`src/rtl/ds_decode_pkg.sv`:
```
// rtl/ds_decode_pkg.sv - shared opcode, XO and operation encodings for DS-format decode
package ds_decode_pkg;

  localparam logic [5:0] OPC_LOAD  = 6'd58;
  localparam logic [5:0] OPC_STORE = 6'd62;

  localparam logic [1:0] XO_0 = 2'd0;
  localparam logic [1:0] XO_1 = 2'd1;
  localparam logic [1:0] XO_2 = 2'd2;

  localparam int OP_WIDTH = 3;

  typedef enum logic [OP_WIDTH-1:0] {
    OP_LD   = 3'd0,
    OP_LDU  = 3'd1,
    OP_LWA  = 3'd2,
    OP_STD  = 3'd3,
    OP_STDU = 3'd4,
    OP_STQ  = 3'd5
  } op_e;

endpackage

```
`src/rtl/ds_decode_if.sv`:
```
// rtl/ds_decode_if.sv - instruction-in / decoded-payload-out handshake bundle
interface ds_decode_if
  import ds_decode_pkg::*;
#(
  parameter int regWidth         = 5,
  parameter int instructionWidth = 32,
  parameter int dataWidth        = 64,
  parameter int counterWidth     = 32
) ();

  logic                        valid_i;
  logic                        ready_o;
  logic [0:instructionWidth-1] instruction_i;
  logic                        valid_o;
  logic                        ready_i;
  logic [0:regWidth-1]         reg1_o;
  logic [0:regWidth-1]         reg2_o;
  logic                        reg2ValOrZero_o;
  logic [0:dataWidth-1]        imm_o;
  logic [0:OP_WIDTH-1]         op_o;
  logic                        isStore_o;
  logic                        isUpdate_o;
  logic                        illegal_o;
  logic [0:counterWidth-1]     decodeCount_o;
  logic [0:counterWidth-1]     illegalCount_o;

  modport slave (
    input  valid_i, instruction_i, ready_i,
    output ready_o, valid_o, reg1_o, reg2_o, reg2ValOrZero_o, imm_o, op_o,
           isStore_o, isUpdate_o, illegal_o, decodeCount_o, illegalCount_o
  );

  modport master (
    output valid_i, instruction_i, ready_i,
    input  ready_o, valid_o, reg1_o, reg2_o, reg2ValOrZero_o, imm_o, op_o,
           isStore_o, isUpdate_o, illegal_o, decodeCount_o, illegalCount_o
  );

endinterface

```
`src/rtl/ds_decode_comb.sv`:
```
// rtl/ds_decode_comb.sv - pure combinational DS-form classifier
module ds_decode_comb
  import ds_decode_pkg::*;
#(
  parameter int opcodeWidth      = 6,
  parameter int regWidth         = 5,
  parameter int instructionWidth = 32,
  parameter int dataWidth        = 64
) (
  input  logic [0:instructionWidth-1] instruction_i,
  output logic [0:regWidth-1]         reg1_o,
  output logic [0:regWidth-1]         reg2_o,
  output logic                        reg2ValOrZero_o,
  output logic [0:dataWidth-1]        imm_o,
  output op_e                         op_o,
  output logic                        isStore_o,
  output logic                        isUpdate_o,
  output logic                        legal_o
);

  logic [0:opcodeWidth-1] opcode;
  logic [0:13]            ds;
  logic [0:1]             xo;

  assign opcode = instruction_i[0:opcodeWidth-1];
  assign reg1_o = instruction_i[opcodeWidth +: regWidth];
  assign reg2_o = instruction_i[opcodeWidth+regWidth +: regWidth];
  assign ds     = instruction_i[16:29];
  assign xo     = instruction_i[30:31];

  // The low two displacement bits are implied zero; sign comes from DS[16].
  assign imm_o = {{(dataWidth-16){ds[0]}}, ds, 2'b00};

  always_comb begin
    op_o    = OP_LD;
    legal_o = 1'b0;
    if (opcode == OPC_LOAD) begin
      case (xo)
        XO_0: begin op_o = OP_LD;  legal_o = 1'b1; end
        XO_1: begin op_o = OP_LDU; legal_o = (reg2_o != '0) && (reg2_o != reg1_o); end
        XO_2: begin op_o = OP_LWA; legal_o = 1'b1; end
        default: ;
      endcase
    end else if (opcode == OPC_STORE) begin
      case (xo)
        XO_0: begin op_o = OP_STD;  legal_o = 1'b1; end
        XO_1: begin op_o = OP_STDU; legal_o = (reg2_o != '0); end
        XO_2: begin op_o = OP_STQ;  legal_o = !reg1_o[regWidth-1]; end
        default: ;
      endcase
    end
  end

  assign isStore_o       = (op_o == OP_STD) || (op_o == OP_STDU) || (op_o == OP_STQ);
  assign isUpdate_o      = (op_o == OP_LDU) || (op_o == OP_STDU);
  assign reg2ValOrZero_o = !isUpdate_o;

endmodule

```
`src/rtl/ds_decode_stage.sv`:
```
// rtl/ds_decode_stage.sv - handshaked DS decode stage with output register, skid slot and counters
module ds_decode_stage
  import ds_decode_pkg::*;
#(
  parameter int opcodeWidth      = 6,
  parameter int regWidth         = 5,
  parameter int instructionWidth = 32,
  parameter int dataWidth        = 64,
  parameter int counterWidth     = 32
) (
  input  logic        clock_i,
  input  logic        reset_n_i,
  input  logic        flush_i,
  ds_decode_if.slave  bus
);

  localparam int PW = 2*regWidth + 1 + dataWidth + OP_WIDTH + 2;
  localparam logic [0:counterWidth-1] CNT_ONE = 1;

  logic [0:regWidth-1]  dec_reg1, dec_reg2;
  logic                 dec_r2z, dec_store, dec_update, dec_legal;
  logic [0:dataWidth-1] dec_imm;
  op_e                  dec_op;
  logic [0:PW-1]        dec_payload;

  logic [0:PW-1]           out_q, out_d, skid_q, skid_d;
  logic                    out_valid_q, out_valid_d, skid_valid_q, skid_valid_d;
  logic                    illegal_q, illegal_d;
  logic [0:counterWidth-1] decode_cnt_q, decode_cnt_d, illegal_cnt_q, illegal_cnt_d;
  logic                    accept, drain;

  ds_decode_comb #(
    .opcodeWidth      (opcodeWidth),
    .regWidth         (regWidth),
    .instructionWidth (instructionWidth),
    .dataWidth        (dataWidth)
  ) u_comb (
    .instruction_i   (bus.instruction_i),
    .reg1_o          (dec_reg1),
    .reg2_o          (dec_reg2),
    .reg2ValOrZero_o (dec_r2z),
    .imm_o           (dec_imm),
    .op_o            (dec_op),
    .isStore_o       (dec_store),
    .isUpdate_o      (dec_update),
    .legal_o         (dec_legal)
  );

  assign dec_payload = {dec_reg1, dec_reg2, dec_r2z, dec_imm, dec_op, dec_store, dec_update};
  assign accept      = bus.valid_i && !skid_valid_q;
  assign drain       = out_valid_q && bus.ready_i;

  always_comb begin
    out_valid_d   = out_valid_q;
    skid_valid_d  = skid_valid_q;
    out_d         = out_q;
    skid_d        = skid_q;
    illegal_d     = 1'b0;
    decode_cnt_d  = decode_cnt_q;
    illegal_cnt_d = illegal_cnt_q;
    if (flush_i) begin
      out_valid_d  = 1'b0;
      skid_valid_d = 1'b0;
    end else begin
      if (accept && dec_legal) decode_cnt_d = decode_cnt_q + CNT_ONE;
      if (accept && !dec_legal) begin
        illegal_cnt_d = illegal_cnt_q + CNT_ONE;
        illegal_d     = 1'b1;
      end
      // A full skid blocks intake, so only its transfer to the output can occur.
      if (skid_valid_q) begin
        if (drain) begin
          out_d        = skid_q;
          skid_valid_d = 1'b0;
        end
      end else if (accept && dec_legal) begin
        if (!out_valid_q || drain) begin
          out_d       = dec_payload;
          out_valid_d = 1'b1;
        end else begin
          skid_d       = dec_payload;
          skid_valid_d = 1'b1;
        end
      end else if (drain) begin
        out_valid_d = 1'b0;
      end
    end
  end

  always_ff @(posedge clock_i or negedge reset_n_i) begin
    if (!reset_n_i) begin
      out_q         <= '0;
      skid_q        <= '0;
      out_valid_q   <= 1'b0;
      skid_valid_q  <= 1'b0;
      illegal_q     <= 1'b0;
      decode_cnt_q  <= '0;
      illegal_cnt_q <= '0;
    end else begin
      out_q         <= out_d;
      skid_q        <= skid_d;
      out_valid_q   <= out_valid_d;
      skid_valid_q  <= skid_valid_d;
      illegal_q     <= illegal_d;
      decode_cnt_q  <= decode_cnt_d;
      illegal_cnt_q <= illegal_cnt_d;
    end
  end

  assign bus.ready_o        = !skid_valid_q;
  assign bus.valid_o        = out_valid_q;
  assign bus.illegal_o      = illegal_q;
  assign bus.decodeCount_o  = decode_cnt_q;
  assign bus.illegalCount_o = illegal_cnt_q;
  assign {bus.reg1_o, bus.reg2_o, bus.reg2ValOrZero_o, bus.imm_o, bus.op_o,
          bus.isStore_o, bus.isUpdate_o} = out_q;

endmodule

```
`src/flat_wrapper.sv`:
```
// flat-port wrapper written by rule: the top's interface ports become plain ports
module ds_decode_stage_flat import ds_decode_pkg::*;
#(
  parameter int opcodeWidth      = 6,
  parameter int regWidth         = 5,
  parameter int instructionWidth = 32,
  parameter int dataWidth        = 64,
  parameter int counterWidth     = 32
)
  (clock_i, reset_n_i, flush_i, bus_valid_i, bus_instruction_i, bus_ready_i, bus_ready_o, bus_valid_o, bus_reg1_o, bus_reg2_o, bus_reg2ValOrZero_o, bus_imm_o, bus_op_o, bus_isStore_o, bus_isUpdate_o, bus_illegal_o, bus_decodeCount_o, bus_illegalCount_o);
  ds_decode_if #(.regWidth(regWidth), .instructionWidth(instructionWidth), .dataWidth(dataWidth), .counterWidth(counterWidth)) bus_i ();
  input  logic clock_i;
  input  logic reset_n_i;
  input  logic flush_i;
  input wire logic [$bits(bus_i.valid_i)-1:0] bus_valid_i;
  input wire logic [$bits(bus_i.instruction_i)-1:0] bus_instruction_i;
  input wire logic [$bits(bus_i.ready_i)-1:0] bus_ready_i;
  output wire logic [$bits(bus_i.ready_o)-1:0] bus_ready_o;
  output wire logic [$bits(bus_i.valid_o)-1:0] bus_valid_o;
  output wire logic [$bits(bus_i.reg1_o)-1:0] bus_reg1_o;
  output wire logic [$bits(bus_i.reg2_o)-1:0] bus_reg2_o;
  output wire logic [$bits(bus_i.reg2ValOrZero_o)-1:0] bus_reg2ValOrZero_o;
  output wire logic [$bits(bus_i.imm_o)-1:0] bus_imm_o;
  output wire logic [$bits(bus_i.op_o)-1:0] bus_op_o;
  output wire logic [$bits(bus_i.isStore_o)-1:0] bus_isStore_o;
  output wire logic [$bits(bus_i.isUpdate_o)-1:0] bus_isUpdate_o;
  output wire logic [$bits(bus_i.illegal_o)-1:0] bus_illegal_o;
  output wire logic [$bits(bus_i.decodeCount_o)-1:0] bus_decodeCount_o;
  output wire logic [$bits(bus_i.illegalCount_o)-1:0] bus_illegalCount_o;
  assign bus_i.valid_i = bus_valid_i;
  assign bus_i.instruction_i = bus_instruction_i;
  assign bus_i.ready_i = bus_ready_i;
  assign bus_ready_o = bus_i.ready_o;
  assign bus_valid_o = bus_i.valid_o;
  assign bus_reg1_o = bus_i.reg1_o;
  assign bus_reg2_o = bus_i.reg2_o;
  assign bus_reg2ValOrZero_o = bus_i.reg2ValOrZero_o;
  assign bus_imm_o = bus_i.imm_o;
  assign bus_op_o = bus_i.op_o;
  assign bus_isStore_o = bus_i.isStore_o;
  assign bus_isUpdate_o = bus_i.isUpdate_o;
  assign bus_illegal_o = bus_i.illegal_o;
  assign bus_decodeCount_o = bus_i.decodeCount_o;
  assign bus_illegalCount_o = bus_i.illegalCount_o;
  ds_decode_stage #(.opcodeWidth(opcodeWidth), .regWidth(regWidth), .instructionWidth(instructionWidth), .dataWidth(dataWidth), .counterWidth(counterWidth)) u_core (.clock_i(clock_i), .reset_n_i(reset_n_i), .flush_i(flush_i), .bus(bus_i));
endmodule
```
`config.mk`:
```
export PLATFORM = ihp-sg13g2
export DESIGN_NAME = ds_decode_stage_flat
export DESIGN_NICKNAME = d
export VERILOG_FILES = /design/src/rtl/ds_decode_pkg.sv /design/src/rtl/ds_decode_if.sv /design/src/rtl/ds_decode_comb.sv /design/src/rtl/ds_decode_stage.sv /design/src/flat_wrapper.sv
export SDC_FILE = /design/constraint.sdc
export NUM_CORES = 1
export LEC_CHECK = 0
export ABC_AREA = 1
export ABC_CLOCK_PERIOD_IN_PS = 3400
export BUFFER_PORTS_ARGS = -buffer_cell sg13g2_buf_2
export CAP_MARGIN = 20
export CORE_MARGIN = 25
export CORE_UTILIZATION = 37
export DETAILED_ROUTE_END_ITERATION = 16
export PLACE_DENSITY = 0.69
export SLEW_MARGIN = 5
export SYNTH_ARGS = -nofsm -noshare
export SYNTH_HDL_FRONTEND = slang
export SYNTH_SLANG_ARGS = --single-unit
```
`constraint.sdc`:
```
create_clock -name clock_i -period 3.4 [get_ports clock_i]
set_input_delay 0.85 -clock clock_i [delete_from_list [all_inputs] [get_ports clock_i]]
set_output_delay 0.85 -clock clock_i [all_outputs]
set_load 0.03 [all_outputs]
```
`ihp-sg13g2_excerpts/config.mk`:
```
# Excerpt of ihp-sg13g2/config.mk
# The design's config.mk overrides what is set with ?=.
export DONT_USE_CELLS += \
sg13g2_lgcp_1 \
sg13g2_sighold \
sg13g2_slgcp_1 \
sg13g2_dfrbp_2
export MIN_ROUTING_LAYER    ?= Metal2
export MAX_ROUTING_LAYER    ?= Metal5
```
`ihp-sg13g2_excerpts/tech.lef`:
```
# Excerpt of ihp-sg13g2/lef/sg13g2_tech.lef
LAYER Metal1
  TYPE ROUTING ;
  DIRECTION HORIZONTAL ;
  PITCH 0.42 ;
  WIDTH 0.16 ;
END Metal1
LAYER Metal2
  TYPE ROUTING ;
  DIRECTION VERTICAL ;
  PITCH 0.48 ;
  WIDTH 0.20 ;
END Metal2
LAYER Metal3
  TYPE ROUTING ;
  DIRECTION HORIZONTAL ;
  PITCH 0.42 ;
  WIDTH 0.20 ;
END Metal3
LAYER Metal4
  TYPE ROUTING ;
  DIRECTION VERTICAL ;
  PITCH 0.48 ;
  WIDTH 0.20 ;
END Metal4
LAYER Metal5
  TYPE ROUTING ;
  DIRECTION HORIZONTAL ;
  PITCH 0.42 ;
  WIDTH 0.20 ;
END Metal5
# Excerpt of ihp-sg13g2/lef/sg13g2_stdcell.lef
SITE CoreSite
  CLASS CORE ;
  SIZE 0.48 BY 3.78 ;
END CoreSite
```
`ihp-sg13g2_excerpts/setRC.tcl`:
```
# Excerpt of ihp-sg13g2/setRC.tcl
# Resistance in kohm and capacitance in pF, per um of wire. Final timing uses extracted values instead.
set_layer_rc -layer Metal2 -resistance 2.53519E-03 -capacitance 1.69121E-04
set_layer_rc -layer Metal3 -resistance 1.54329E-03 -capacitance 1.82832E-04
set_layer_rc -layer Metal4 -resistance 6.31424E-04 -capacitance 1.66454E-04
set_layer_rc -layer Metal5 -resistance 6.84051E-04 -capacitance 8.57431E-05
set_wire_rc -signal -resistance 2.07259E-03 -capacitance 1.73072E-04
set_wire_rc -clock -resistance 2.48603E-03 -capacitance 1.44812E-04
```
`ihp-sg13g2_excerpts/cells.lib`:
```
/* Excerpt of the cell library that the flow read, with its values unchanged. It holds, for a
   selection of cell families, the type with the most total area after synthesis of the first run.
   Some cells of the worst setup path after synthesis of the first run are included. Some of that
   path's arcs have their delay table, with only the index points near the path's slews and loads.
   Everything else is left out. */
/* ihp-sg13g2/lib/sg13g2_stdcell_typ_1p20V_25C.lib */
library (sg13g2_stdcell_typ_1p20V_25C) {
  delay_model : table_lookup;
  capacitive_load_unit (1,pf);
  leakage_power_unit : "1pW";
  time_unit : "1ns";
  voltage_unit : "1V";
  nom_temperature : 25;
  nom_voltage : 1.2;
  operating_conditions (sg13g2_stdcell_typ_1p20V_25C) {
    process : 1;
    temperature : 25;
    voltage : 1.2;
  }
  lu_table_template (TIMING_DELAY_7x7ds1) {
    variable_1 : input_net_transition;
    variable_2 : total_output_net_capacitance;
  }
  cell (sg13g2_buf_1) {
    area : 7.2576;
    cell_leakage_power : 110.317;
    pin (X) {
      direction : "output";
      function : "A";
    }
    pin (A) {
      direction : "input";
      capacitance : 0.00226339;
    }
  }
  cell (sg13g2_buf_2) {
    area : 9.072;
    pin (X) {
      direction : "output";
      function : "A";
      timing () {
        related_pin : "A";
        timing_sense : positive_unate;
        timing_type : combinational;
        cell_fall (TIMING_DELAY_7x7ds1) {
          index_1 ("0.0186, 0.0966, 0.174");
          index_2 ("0.001, 0.0468, 0.078");
          values ( \
            "0.0610477, 0.122568, 0.157706", \
            "0.0973287, 0.160149, 0.195372", \
            "0.121182, 0.185907, 0.221283" \
          );
        }
      }
    }
    pin (A) {
      direction : "input";
      capacitance : 0.00261926;
    }
  }
  cell (sg13g2_dfrbpq_1) {
    area : 48.9888;
    cell_leakage_power : 510.516;
    pin (Q) {
      direction : "output";
      function : "IQ";
    }
    pin (CLK) {
      direction : "input";
      capacitance : 0.00276968;
    }
    pin (D) {
      direction : "input";
      capacitance : 0.00141962;
    }
    pin (RESET_B) {
      direction : "input";
      capacitance : 0.00508666;
    }
    ff (IQ,IQN) {
      clear : "RESET_B'";
      clocked_on : "CLK";
      next_state : "D";
    }
  }
  cell (sg13g2_nand2_1) {
    area : 7.2576;
    cell_leakage_power : 81.2456;
    pin (Y) {
      direction : "output";
      function : "!(A*B)";
    }
    pin (A) {
      direction : "input";
      capacitance : 0.00288593;
    }
    pin (B) {
      direction : "input";
      capacitance : 0.00297812;
    }
  }
  cell (sg13g2_nand3_1) {
    area : 9.072;
    pin (Y) {
      direction : "output";
      function : "!(A*B*C)";
      timing () {
        related_pin : "A";
        timing_sense : negative_unate;
        timing_type : combinational;
        cell_fall (TIMING_DELAY_7x7ds1) {
          index_1 ("0.0966, 0.174, 0.3294");
          index_2 ("0.001, 0.0234, 0.039");
          values ( \
            "0.0694206, 0.217081, 0.310674", \
            "0.0856332, 0.252329, 0.347774", \
            "0.108146, 0.311207, 0.416124" \
          );
        }
      }
    }
    pin (A) {
      direction : "input";
      capacitance : 0.00287977;
    }
    pin (B) {
      direction : "input";
      capacitance : 0.00300949;
    }
    pin (C) {
      direction : "input";
      capacitance : 0.00297917;
    }
  }
  cell (sg13g2_nand4_1) {
    area : 10.8864;
    pin (Y) {
      direction : "output";
      function : "!(A*B*C*D)";
      timing () {
        related_pin : "A";
        timing_sense : negative_unate;
        timing_type : combinational;
        cell_fall (TIMING_DELAY_7x7ds1) {
          index_1 ("0.0186, 0.0966");
          index_2 ("0.001, 0.0234, 0.039");
          values ( \
            "0.0571422, 0.23621, 0.358715", \
            "0.0832838, 0.269501, 0.392465" \
          );
        }
      }
    }
    pin (A) {
      direction : "input";
      capacitance : 0.00287103;
    }
    pin (B) {
      direction : "input";
      capacitance : 0.00301034;
    }
    pin (C) {
      direction : "input";
      capacitance : 0.00302907;
    }
    pin (D) {
      direction : "input";
      capacitance : 0.00299934;
    }
  }
  cell (sg13g2_nor2b_1) {
    area : 9.072;
    pin (Y) {
      direction : "output";
      function : "!(A+!B_N)";
      timing () {
        related_pin : "B_N";
        timing_sense : positive_unate;
        timing_type : combinational;
        cell_rise (TIMING_DELAY_7x7ds1) {
          index_1 ("0.0186, 0.0966");
          index_2 ("0.001, 0.0234, 0.039");
          values ( \
            "0.0718906, 0.203199, 0.292994", \
            "0.105429, 0.236985, 0.327056" \
          );
        }
      }
    }
    pin (A) {
      direction : "input";
      capacitance : 0.00292348;
    }
    pin (B_N) {
      direction : "input";
      capacitance : 0.00226593;
    }
  }
  cell (sg13g2_o21ai_1) {
    area : 9.072;
    cell_leakage_power : 126.64;
    pin (Y) {
      direction : "output";
      function : "!((A1+A2)*B1)";
    }
    pin (A1) {
      direction : "input";
      capacitance : 0.00337155;
    }
    pin (A2) {
      direction : "input";
      capacitance : 0.0033406;
    }
    pin (B1) {
      direction : "input";
      capacitance : 0.00320963;
    }
  }
}
```
Use of the excerpt's cells after synthesis of the first run --
Instances and area:
- dfrbpq_1 | count 127, total area 6221.6 µm²
- nand2_1 | count 96, total area 696.7 µm²
- o21ai_1 | count 57, total area 517.1 µm²
- buf_1 | count 69, total area 500.8 µm²
- nand3_1 | count 22, total area 199.6 µm²
- nor2b_1 | count 14, total area 127.0 µm²
- nand4_1 | count 11, total area 119.8 µm²
- buf_2 | count 1, total area 9.1 µm²
- other types (19) | count 249, total area 2550.9 µm²
- all cells | count 646, total area 10942.5 µm²

Cell delays on the worst setup path before layout of the first run --
OpenSTA, ideal clock, no wires.
Launch: kind input-to-reg, arrival at the input port 0.8500 ns
Arcs:
- nor2b_1 | arc B_N -> Y, transitions rise -> rise, input transition 0.0000 ns, fanout 1, output load 0.0029 pF, arc delay 0.0750 ns, output arrival 0.9250 ns
- nand4_1 | arc A -> Y, transitions rise -> fall, input transition 0.0430 ns, fanout 4, output load 0.0108 pF, arc delay 0.1442 ns, output arrival 1.0693 ns
- nor2_1 | arc B -> Y, transitions fall -> rise, input transition 0.1544 ns, fanout 2, output load 0.0062 pF, arc delay 0.1049 ns, output arrival 1.1741 ns
- nand3_1 | arc B -> Y, transitions rise -> fall, input transition 0.0916 ns, fanout 1, output load 0.0026 pF, arc delay 0.0877 ns, output arrival 1.2619 ns
- buf_2 | arc A -> X, transitions fall -> fall, input transition 0.0565 ns, fanout 9, output load 0.0306 pF, arc delay 0.1189 ns, output arrival 1.3807 ns
- nor3_2 | arc C -> Y, transitions fall -> rise, input transition 0.0592 ns, fanout 7, output load 0.0229 pF, arc delay 0.1592 ns, output arrival 1.5399 ns
- nand3_1 | arc A -> Y, transitions rise -> fall, input transition 0.1857 ns, fanout 2, output load 0.0105 pF, arc delay 0.1590 ns, output arrival 1.6988 ns
- nor3_2 | arc C -> Y, transitions fall -> rise, input transition 0.1329 ns, fanout 3, output load 0.0111 pF, arc delay 0.1248 ns, output arrival 1.8236 ns
- nand3_1 | arc A -> Y, transitions rise -> fall, input transition 0.1199 ns, fanout 2, output load 0.0105 pF, arc delay 0.1391 ns, output arrival 1.9627 ns
- nor3_2 | arc C -> Y, transitions fall -> rise, input transition 0.1266 ns, fanout 3, output load 0.0111 pF, arc delay 0.1233 ns, output arrival 2.0860 ns
- nand2_1 | arc A -> Y, transitions rise -> fall, input transition 0.1190 ns, fanout 1, output load 0.0028 pF, arc delay 0.0665 ns, output arrival 2.1525 ns
- nand2_1 | arc A -> Y, transitions fall -> rise, input transition 0.0473 ns, fanout 1, output load 0.0029 pF, arc delay 0.0366 ns, output arrival 2.1891 ns
- nand2_1 | arc A -> Y, transitions rise -> fall, input transition 0.0459 ns, fanout 1, output load 0.0014 pF, arc delay 0.0401 ns, output arrival 2.2292 ns
At the end point: arrival time 2.2292 ns, required time 3.2799 ns, slack 1.0507 ns

==> key figures, run 1 <==
Synthesis
  – Syn_area_per_cell: 16.9 um^2
  – Synth warn: 1
  – Ys flop type: dfrbpq_1
  – Top cells by area, synth: dfrbpq_1 57%, nand2_1 6.4%, o21ai_1 4.7%
  – Yosys top cell area share: a little under three fifths
  – Netlist cell types: 27
  – Synthesis-stage register bit count: about 130
  – Sequential-to-total area share from yosys stat: 56.9%
  – Post-synthesis cell count: 646
  – Cell accounting for the most synthesized area: dfrbpq_1
  – Netlist Area Pre-Place: 10,900 um^2

Worst hold path
  – Worst Hold End: u_core.bus.decodeCount_o[0]
  – HP Start: u_core.bus.decodeCount_o[0]
  – Hold Crit Class: reg -> reg
  – Hold path depth: 1

Die
  – Chip Width: 222 um
  – Io pins: between 150 and 200
  – Row cnt: 45
  – Tap cells: 0
  – Area of the core: about 30,000 um^2
  – Initial Util: around 38%
  – Die footprint: ~49,000 um^2
  – Height of the die: around 220 um

Global route
  – Largest net degree at the start of global routing: 17
  – Number of global-route vias before repair: slightly below 5,000
  – GR Util All Layers: 6.11%
  – First-pass GRT wire length: about 34,000 um
  – Antenna violations before repair: 0
  – GRT overflow: 0

Clock network
  – CTS Root Cell: buf_8
  – CTS buffer count: approximately 50
  – H-tree depth: 5
  – Post-CTS Resized: 0
  – TritonCTS clock tree: built
  – Clock-pin slew on the worst setup and hold paths: approximately 0.02 ns
  – CTS Sinks: between 100 and 150
  – Post-CTS Hold Buffers: 0
  – Clock Latency Late Sink: approximately 0.37 ns
  – Maximum buffer depth of the clock tree: 3
  – Setup bufs post-CTS: 0

Timing
  – Relative slew slack: between 80% and 90%
  – Slew Limit Fails: 0
  – RSZ-0062 raised after global routing: no
  – Fmax: roughly 410 MHz
  – Final Hold Vio Count: 0
  – Post-layout min period: roughly 2.4 ns
  – Setup tns final: 0 ns
  – Setup violators final: 0
  – Max-fanout violation count: 1
  – Clock Skews: ~0.0042 ns
  – Slew @ Worst Pin: just over 0.3 ns
  – Ratio of final minimum period to clock period: between 70% and 80%

Worst setup path
  – Reg2Reg Depth: 13
  – Setup crit start kind: register
  – CP arrival: 1.57 ns
  – Max FO, Critical Path: 8
  – Crit Path Class: reg -> out
  – CP endpoint kind: output port
  – FF-to-FF Start: u_core.bus.illegalCount_o[31]
  – CP required: roughly 2.6 ns
  – R2R setup slack: approximately 1.3 ns
  – Worst reg2reg path endpoint: u_core.bus.illegalCount_o[6]

Route
  – DRT iter0 DRCs: 190
  – Via density per instance: about 5.4
  – Routed WL: ~23,000 um
  – Post-DRT Antenna Nets: 0
  – Routed vias: ~4,700
  – DR pass1 iterations: 4
  – Post-route DRC violation count: 0
  – DR WL/cell: around 26 um

Run
  – Maxcap violations: 0

Outcome
  – Status: finished with violations
  – Violated checks: fanout limit

Place
  – PortBufs: between 150 and 200
  – Placed Cells: between 800 and 900
  – Final GP Congestion: 0.627
  – Hpwl dp: 18,300 um

Pwr
  – VDD IR max: ~6.7 mV
  – Power Density: 329 nW/um^2
  – Static leakage: between 1000 and 1500 nW

Layout
  – # fillers: around 1,700
  – Nets: ~900
  – Post-Layout Cell Count: roughly 860
  – Ratio of cells with drive above 1 in the final layout: 28.4%
  – N_diodes: 0
  – Synth-to-Final Area Change: 27.5%
  – Area occupied by multi-input gates: 3800 um^2
  – FF/Latch Area: about 6200 um^2
==> worst max path at each step <==
stage                                startpoint                     endpoint  slack (ns)  cells after the start
after CTS                      u_core.out_q[11]                bus_imm_o[41]        0.96                      6
after global placement    bus_instruction_i[30]  u_core.bus.decodeCount_o[1]        0.75                     14
after detailed placement  bus_instruction_i[30]  u_core.bus.decodeCount_o[1]        0.68                     14
final                          u_core.out_q[11]                bus_imm_o[41]        0.98                      6
after floorplan           bus_instruction_i[30]  u_core.bus.decodeCount_o[1]        1.05                     13
after global routing           u_core.out_q[11]                bus_imm_o[21]        0.81                      6
==> cell type report <==
type	instances	area share [%]
repair buffers	233	14.5
flip-flops and latches	127	44.6
clock inverters	1	0.0390
tie cells	2	0.104
inverters	72	2.81
clock buffers	49	10.8
multi-input cells	375	27.2
==> cells in the final DEF (no fill, tap or decap), types with 27 or more instances in the layout <==
master    instances
nor2_1           32
buf_1            51
dfrbpq_1        127
inv_1            73
xnor2_1          33
buf_8            33
buf_2           182
o21ai_1          57
mux2_1           27
nand2_1          96
==> registers in the layout, summed over array words and instances, names as in the netlist <==
signal                     count
u_core.bus.illegalCount_o     32
u_core.out_q                  30
u_core.bus.valid_o             1
u_core.skid_valid_q            1
u_core.bus.decodeCount_o      32
u_core.skid_q                 30
u_core.bus.illegal_o           1
==> synthesized netlist by cell type, types with 14 or more instances <==
cell and instances:
a21oi_1 25, xnor2_1 33, inv_1 72, nor2b_1 14
mux2_1 27, xor2_1 18, nor2_1 32, dfrbpq_1 127
nand2_1 96, nand3_1 22, buf_1 69, o21ai_1 57
==> routing by layer <==
| layer | vias up | wire length [um] | track usage, % |
|---|---|---|---|
| Metal1 | 2560 | - | - |
| Metal2 | 2064 | 11400 | 13.9 |
| Metal3 | 28 | 11200 | 10.8 |
| Metal4 | 0 | 75 | 0 |
| Metal5 | - | 0 | 0 |
==> through the flow <==
step	worst slack (ns)	cell area, um^2	hold WS, ns	utilization [%]	total power, mW
4_1_cts	0.962	14000	0.282	47.9	4.63
3_3_place_gp	0.751	12400	0.277	42.7	2.67
6_report	0.980	14000	0.276	47.9	4.60
2_1_floorplan	1.05	10900	0.268	-	2.48
5_1_grt	0.809	14000	0.296	47.9	4.74
3_5_place_dp	0.676	12400	0.274	42.7	2.68
==> logic make-up (layout without fill, tap and decap cells) <==
family          count (synthesis)  in the layout  synth area share (%)
mux                            27             27                  4.48
compound gates                 86             86                  7.21
other cells                     1              2                0.0663
buf+inv                       143            355                  8.37
flops                         127            127                  56.9
xor+xnor                       51             51                  6.77
simple gates                  211            211                  16.2
==> worst max-delay path: stages, from the launching register on <==
cell and delay, ns:
dfrbpq_1 0.24, buf_1 0.16, buf_1 0.16, buf_1 0.16, buf_1 0.16, buf_1 0.16
buf_2 0.16
==> where the power goes <==
part / internal, mW / switching, mW
sequential: 2.13 / 0.0470
clock: 1.39 / 0.550
combinational: 0.162 / 0.315
No activity file was read; power rests on OpenSTA's default activity.
==> run 2, diff against run 1 <==
ABC_CLOCK_PERIOD_IN_PS = 2100   (was 3400)
PLACE_DENSITY = 0.72   (was 0.69)
clock period = 2.1 ns   (was 3.4 ns; I/O delays follow)
==> run 2 against run 1 <==
Compared with the run above: the run still ends with fanout limit unresolved; power rose by 62%; critical path depth fell by 1; worst setup slack worse by 0.80 ns; utilization up 1.2 points; sequential power rose by 62%; via count rose by 2.5%; wire length increased by 2.5%; combinational power rose by 64%; critical path type unchanged; largest cell class unchanged.
==> key figures, run 2 (synthesized netlist as in run 1, its figures left out) <==
Layout
  – Commonest non-fill, non-tap cell in the layout: buf_2
  – Nets: 940 (+4.8%)
  – Ratio of cells with drive above 1 in the final layout: 28.7% (+0.31 points)
  – Synth-to-Final Area Change: 30.8%
  – Most frequent cells in the layout: 193 x buf_2, 127 x dfrbpq_1, 96 x nand2_1, 79 x buf_1, 73 x inv_1
  – Fin util: 49.1% (+1.2 points)
  – N_diodes: 0 (unchanged)

Route
  – Via density per instance: 5.28 (-2.4%)
  – Routed vias: 4,767 (+2.5%)
  – Routed WL: 23,300 um (+2.5%)
  – DR WL/cell: 25.8 um (-2.4%)
  – Post-DRT Antenna Nets: 0 (unchanged)
  – DR pass1 iterations: 4 (unchanged)
  – DRT iter0 DRCs: 268 (+41%)
  – Post-route DRC violation count: 0 (unchanged)

Die
  – Row cnt: 45 (unchanged)
  – Die footprint: 49,300 um^2 (unchanged)
  – Initial Util: 37.5% (unchanged)
  – Tap cells: 0 (unchanged)
  – Height of the die: 222 um (unchanged)
  – Area of the core: 29,100 um^2 (unchanged)
  – Chip Width: 222 um (unchanged)
  – Io pins: 184 (unchanged)

Timing
  – Setup violators final: 0 (unchanged)
  – Relative slew slack: 90.6% (+2.9 points)
  – Final Hold Vio Count: 0 (unchanged)
  – Clock Skews: 0.00553 ns (+0.00131 ns)
  – Slew @ Worst Pin: 0.237 ns (-0.0717 ns)
  – Post-layout min period: between 1.5 and 2 ns
  – Fmax: ~520 MHz
  – Final WS setup: 0.180 ns (-0.800 ns)
  – Slew Limit Fails: 0 (unchanged)
  – Ratio of final minimum period to clock period: between 90% and 100%
  – RSZ-0062 raised after global routing: no
  – Max-fanout violation count: 1 (unchanged)

Clock network
  – TritonCTS clock tree: built
  – CTS buffer count: 49 (unchanged)
  – Clock Latency Late Sink: 0.36 ns (about the same)
  – Post-CTS Hold Buffers: 0 (unchanged)
  – CTS Root Cell: buf_8
  – Maximum buffer depth of the clock tree: 3 (unchanged)
  – Clock-pin slew on the worst setup and hold paths: 0.02 ns (about the same)
  – CTS Sinks: 127 (unchanged)
  – H-tree depth: 5 (unchanged)

Worst setup path
  – Worst reg2reg path endpoint: u_core.bus.illegalCount_o[6]
  – FF-to-FF Start: u_core.bus.illegalCount_o[31]
  – WP buf/inv: 5 (-1)
  – CP endpoint kind: output port
  – Peak per-stage delay on the critical path: 0.22 ns (-0.02 ns)
  – Max FO, Critical Path: 8 (unchanged)
  – Crit-path slowest cell: dfrbpq_1
  – CP required: 1.57 ns (-0.98 ns)
  – Most used cell, CP: buf_1
  – CP arrival: 1.39 ns (-0.18 ns)
  – Crit Path Class: reg -> out
  – Crit path cell chain: buf_1 > buf_1 > buf_1 > buf_1 > buf_2
  – Reg2Reg Depth: 15 (+2)
  – R2R setup slack: 0.21 ns (-1.13 ns)
  – CP delay by family, top: buffers and inverters
  – Setup crit start kind: register

Place
  – Dpl ws: -0.0880 ns (-0.764 ns)
  – Final GP Congestion: 0.623 (-0.69%)
  – Hpwl dp: 18,600 um (+1.6%)
  – PortBufs: 181 (unchanged)

Worst hold path
  – Hold Crit Class: reg -> reg
  – Hold path depth: 1 (unchanged)
  – HP Start: u_core.bus.illegalCount_o[0]
  – Worst Hold End: u_core.bus.illegalCount_o[0]

Pwr
  – VDD IR max: 7.69 mV (+15%)
  – Static leakage: 1030 nW (-1.2%)
  – Power Density: 520 nW/um^2 (+58%)

Global route
  – Largest net degree at the start of global routing: 17 (unchanged)
  – First-pass GRT wire length: 35,000 um (+3.8%)
  – Antenna violations before repair: 0 (unchanged)
  – Number of global-route vias before repair: 5,119 (+3.2%)
  – GR Util All Layers: 6.32% (+0.21 points)
  – GRT overflow: 0 (unchanged)

Run
  – Maxcap violations: 0 (unchanged)

Outcome
  – Status: finished with violations
  – Violated checks: fanout limit
-- run 2: cell count changes in the layout (fill, tap and decap cells not counted), sizes merged --
cell / change
buf: +43
-- run 2: worst max path at each step --
stage	from	end	slack, ns	cells past startpoint
global placement	bus_instruction_i[21]	u_core.bus.illegalCount_o[8]	-0.05	19
finish	u_core.out_q[11]	bus_imm_o[63]	0.18	5
floorplan	bus_instruction_i[30]	u_core.bus.decodeCount_o[1]	0.08	13
global route	u_core.bus.decodeCount_o[25]	u_core.bus.decodeCount_o[1]	0.007	13
CTS	u_core.out_q[11]	bus_imm_o[22]	0.16	5
detailed placement	bus_instruction_i[21]	u_core.bus.illegalCount_o[6]	-0.09	20
-- run 2: power breakdown --
| part | switching, mW | total, mW | internal, mW |
|---|---|---|---|
| logic | 0.514 | 0.782 | 0.268 |
| registers | 0.0789 | 3.52 | 3.44 |
| clock network | 0.890 | 3.14 | 2.25 |
| total | 1.48 | 7.45 | 5.97 |
-- run 2: through the flow --
stage               hold slack (ns)  cells  TNS (ns)  power, mW  instance area [um^2]
global route                  0.297    902         0       7.68                 14300
detailed placement            0.273    851    -0.634       4.34                 12800
CTS                           0.279    901         0       7.50                 14300
finish                        0.275    902         0       7.45                 14300
global placement              0.274    851    -0.274       4.33                 12800
floorplan                     0.268    647         0       4.02                 10900
-- run 2: layout make-up --
| type | instances | area, um^2 |
|---|---|---|
| Clock inverter | 1 | 5.44 |
| Tie cell | 2 | 14.5 |
| Inverter | 72 | 392 |
| Sequential cell | 127 | 6220 |
| Clock buffer | 49 | 1500 |
| Fill cell | 1661 | 14800 |
| Timing Repair Buffer | 276 | 2380 |
| Multi-Input combinational cell | 375 | 3800 |
-- run 2: repair_timing --
item,4_1_cts,5_1_grt
gates resized for setup,0,0
endpoints found under the setup margin,0,1
endpoints found under the hold margin,0,0
setup buffers,0,1
-- run 2: per-layer routing --
layer / wire length, um / track usage [%]
Metal4: 186 / 0
Metal2: 12200 / 15.1
Metal3: 10900 / 10.6
Metal5: 0 / 0
==> run 3, diff against run 2 <==
BUFFER_PORTS_ARGS = default   (was -buffer_cell sg13g2_buf_2)
CORE_ASPECT_RATIO = 1.1   (was default)
DONT_BUFFER_PORTS = 1   (was default)
PLACE_DENSITY = 0.64   (was 0.72)
REMOVE_ABC_BUFFERS = 1   (was default)
==> run 3 against run 2 <==
Compared with the run above: first-iteration DRC count is 49% lower; sequential power is 2% higher; via count is 10% lower; critical endpoint is now u_core.bus.illegalCount_o[5]; the flow still finishes with violations (fanout limit).
==> key figures, run 3 (synthesized netlist as in run 1, its figures left out) <==
Worst setup path
  – CP endpoint kind: register
  – CP arrival: 2.09 ns (+0.70 ns)
  – Crit Path Class: reg -> reg
  – Max FO, Critical Path: 4 (-4)
  – Reg2Reg Depth: 15 (unchanged)
  – FF-to-FF Start: u_core.bus.illegalCount_o[30]
  – Worst reg2reg path endpoint: u_core.bus.illegalCount_o[5]
  – CP required: 2.34 ns (+0.77 ns)
  – Setup crit start kind: register
  – R2R setup slack: 0.26 ns (+0.05 ns)

Timing
  – Max-fanout violation count: 1 (unchanged)
  – Min Hold Slack: 0.263 ns (-0.0116 ns)
  – Final WS setup: 0.257 ns (+0.0766 ns)
  – Relative slew slack: 89.3% (-1.3 points)
  – Setup violators final: 0 (unchanged)
  – Slew @ Worst Pin: 0.269 ns (+0.0319 ns)
  – Setup tns final: 0 ns (unchanged)
  – Clock Skews: 0.00407 ns (-0.00146 ns)
  – Slew Limit Fails: 0 (unchanged)
  – Ratio of final minimum period to clock period: 87.8% (-3.6 points)
  – RSZ-0062 raised after global routing: no
  – Post-layout min period: 1.84 ns (-0.0766 ns)
  – Final Hold Vio Count: 0 (unchanged)
  – Fmax: 543 MHz (+4.2%)

Layout
  – N_diodes: 0 (unchanged)
  – Commonest non-fill, non-tap cell in the layout: dfrbpq_1
  – Final Cell Area: 12,700 um^2 (-11%)
  – Ratio of cells with drive above 1 in the final layout: 12.1% (-17 points)
  – Synth-to-Final Area Change: 16.5%
  – Nets: 747 (-21%)
  – Most frequent cells in the layout: 126 x dfrbpq_1, 96 x nand2_1, 73 x inv_1, 62 x buf_1, 57 x o21ai_1
  – # fillers: 1,663 (+0.12%)

Global route
  – First-pass GRT wire length: 32,200 um (-7.9%)
  – Number of global-route vias before repair: 4,541 (-11%)
  – Largest net degree at the start of global routing: 128 (+111)
  – GRT overflow: 0 (unchanged)
  – GR Util All Layers: 5.82% (-0.49 points)
  – Antenna violations before repair: 0 (unchanged)

Route
  – Metal4 WL: 263 um (+41%)
  – DRT iter0 DRCs: 137 (-49%)
  – DR WL/cell: 29.7 um (+15%)
  – DR pass1 iterations: 4 (unchanged)
  – Routed vias: 4,285 (-10%)
  – Post-DRT Antenna Nets: 0 (unchanged)
  – Routed Metal2 length: 11,300 um (-6.8%)
  – Metal3 WL post-DR: 9490 um (-13%)
  – Routed WL: 21,100 um (-9.4%)
  – Via density per instance: 6.04 (+14%)
  – Post-route DRC violation count: 0 (unchanged)

Die
  – Height of the die: 230 um (+3.8%)
  – Tap cells: 0 (unchanged)
  – Area of the core: 29,000 um^2 (-0.53%)
  – Io pins: 184 (unchanged)
  – Initial Util: 37.7% (+0.20 points)
  – Row cnt: 47 (+4.4%)
  – Die footprint: 49,300 um^2 (about the same)
  – Chip Width: 214 um (-3.6%)

Outcome
  – Violated checks: fanout limit
  – Status: finished with violations

Clock network
  – TritonCTS clock tree: built
  – Clock Latency Late Sink: 0.36 ns (about the same)
  – CTS Root Cell: buf_8
  – CTS Sinks: 127 (unchanged)
  – Maximum buffer depth of the clock tree: 3 (unchanged)
  – Clock-pin slew on the worst setup and hold paths: 0.02 ns (about the same)
  – CTS buffer count: 49 (unchanged)
  – H-tree depth: 5 (unchanged)

Pwr
  – VDD IR max: 7.78 mV (+1.2%)
  – Static leakage: 1110 nW (+7.6%)
  – Power Density: 566 nW/um^2 (+8.8%)
  – Total power: 7.21 mW (-3.2%)

Worst hold path
  – HP Start: flush_i
  – Hold path depth: 1 (unchanged)
  – Worst Hold End: u_core.skid_valid_q
  – Hold Crit Class: in -> reg

Place
  – Dpl ws: -0.0331 ns (+0.0549 ns)
  – PortBufs: 0 (-100%)
  – Hpwl dp: 16,000 um (-14%)
  – DP Area: 11,200 um^2 (-12%)
  – Final GP Congestion: 0.543 (-13%)

Run
  – Maxcap violations: 0 (unchanged)
==> run 3: worst max-delay path by stage <==
stage                     slack, ns                     startpoint                      endpoint  cells after the start
after floorplan               -2.82               u_core.out_q[11]              u_core.out_q[11]                      1
after global placement         0.02          bus_instruction_i[21]  u_core.bus.illegalCount_o[8]                     16
after detailed placement      -0.03          bus_instruction_i[16]  u_core.bus.illegalCount_o[0]                     15
after CTS                      0.20  u_core.bus.illegalCount_o[31]  u_core.bus.illegalCount_o[0]                     12
after global routing           0.02  u_core.bus.illegalCount_o[31]  u_core.bus.illegalCount_o[4]                     13
final                          0.26  u_core.bus.illegalCount_o[30]  u_core.bus.illegalCount_o[5]                     15
==> run 3: per-stage QoR <==
| step | util [%] | cells |
|---|---|---|
| after global routing | 44.0 | 710 |
| after global placement | 38.7 | 658 |
| after detailed placement | 38.7 | 658 |
| after floorplan | - | 576 |
| final | 44.0 | 710 |
| after CTS | 43.9 | 709 |
==> run 3: critical path, cell delays in order (launching register included) <==
cell	delay [ns]
dfrbpq_1	0.18
nand2_2	0.07
nor2_2	0.09
nand4_1	0.12
buf_2	0.11
nor3_2	0.10
nand4_1	0.14
nor3_2	0.13
nand4_1	0.17
nor3_2	0.12
nand3_1	0.09
buf_1	0.13
nor2_2	0.10
nand2_1	0.07
nand2_1	0.05
nand2_1	0.05
==> run 3: report_power, final <==
group	switching (mW)	internal (mW)	total, mW
Combinational	0.337	0.131	0.468
Sequential	0.158	3.45	3.60
Clock	0.880	2.26	3.14
==> run 3: final cells by class <==
type | instances | area [um^2] | area share, %
Clock buffer | 50 | 1510 | 11.9
Clock inverter | 1 | 5.44 | 0.0427
Inverter | 72 | 392 | 3.07
Multi-Input combinational cell | 375 | 3800 | 29.9
Sequential cell | 127 | 6220 | 48.8
Tie cell | 2 | 14.5 | 0.114
Timing Repair Buffer | 83 | 795 | 6.23
==> run 3: per-layer routing <==
metal   part of all wire [%]  up-vias  global-route usage (%)
Metal1                     -     2254                       -
Metal2                    54     1985                    14.6
Metal3                    45       46                    9.28
Metal4                   1.2        0                  0.0181
Metal5                     0        -                       0
==> run 3: timing repair <==
action,in CTS,in global routing
resized for setup,0,1
hold buffers,0,0
setup endpoints to repair,0,5
setup buffers,0,1
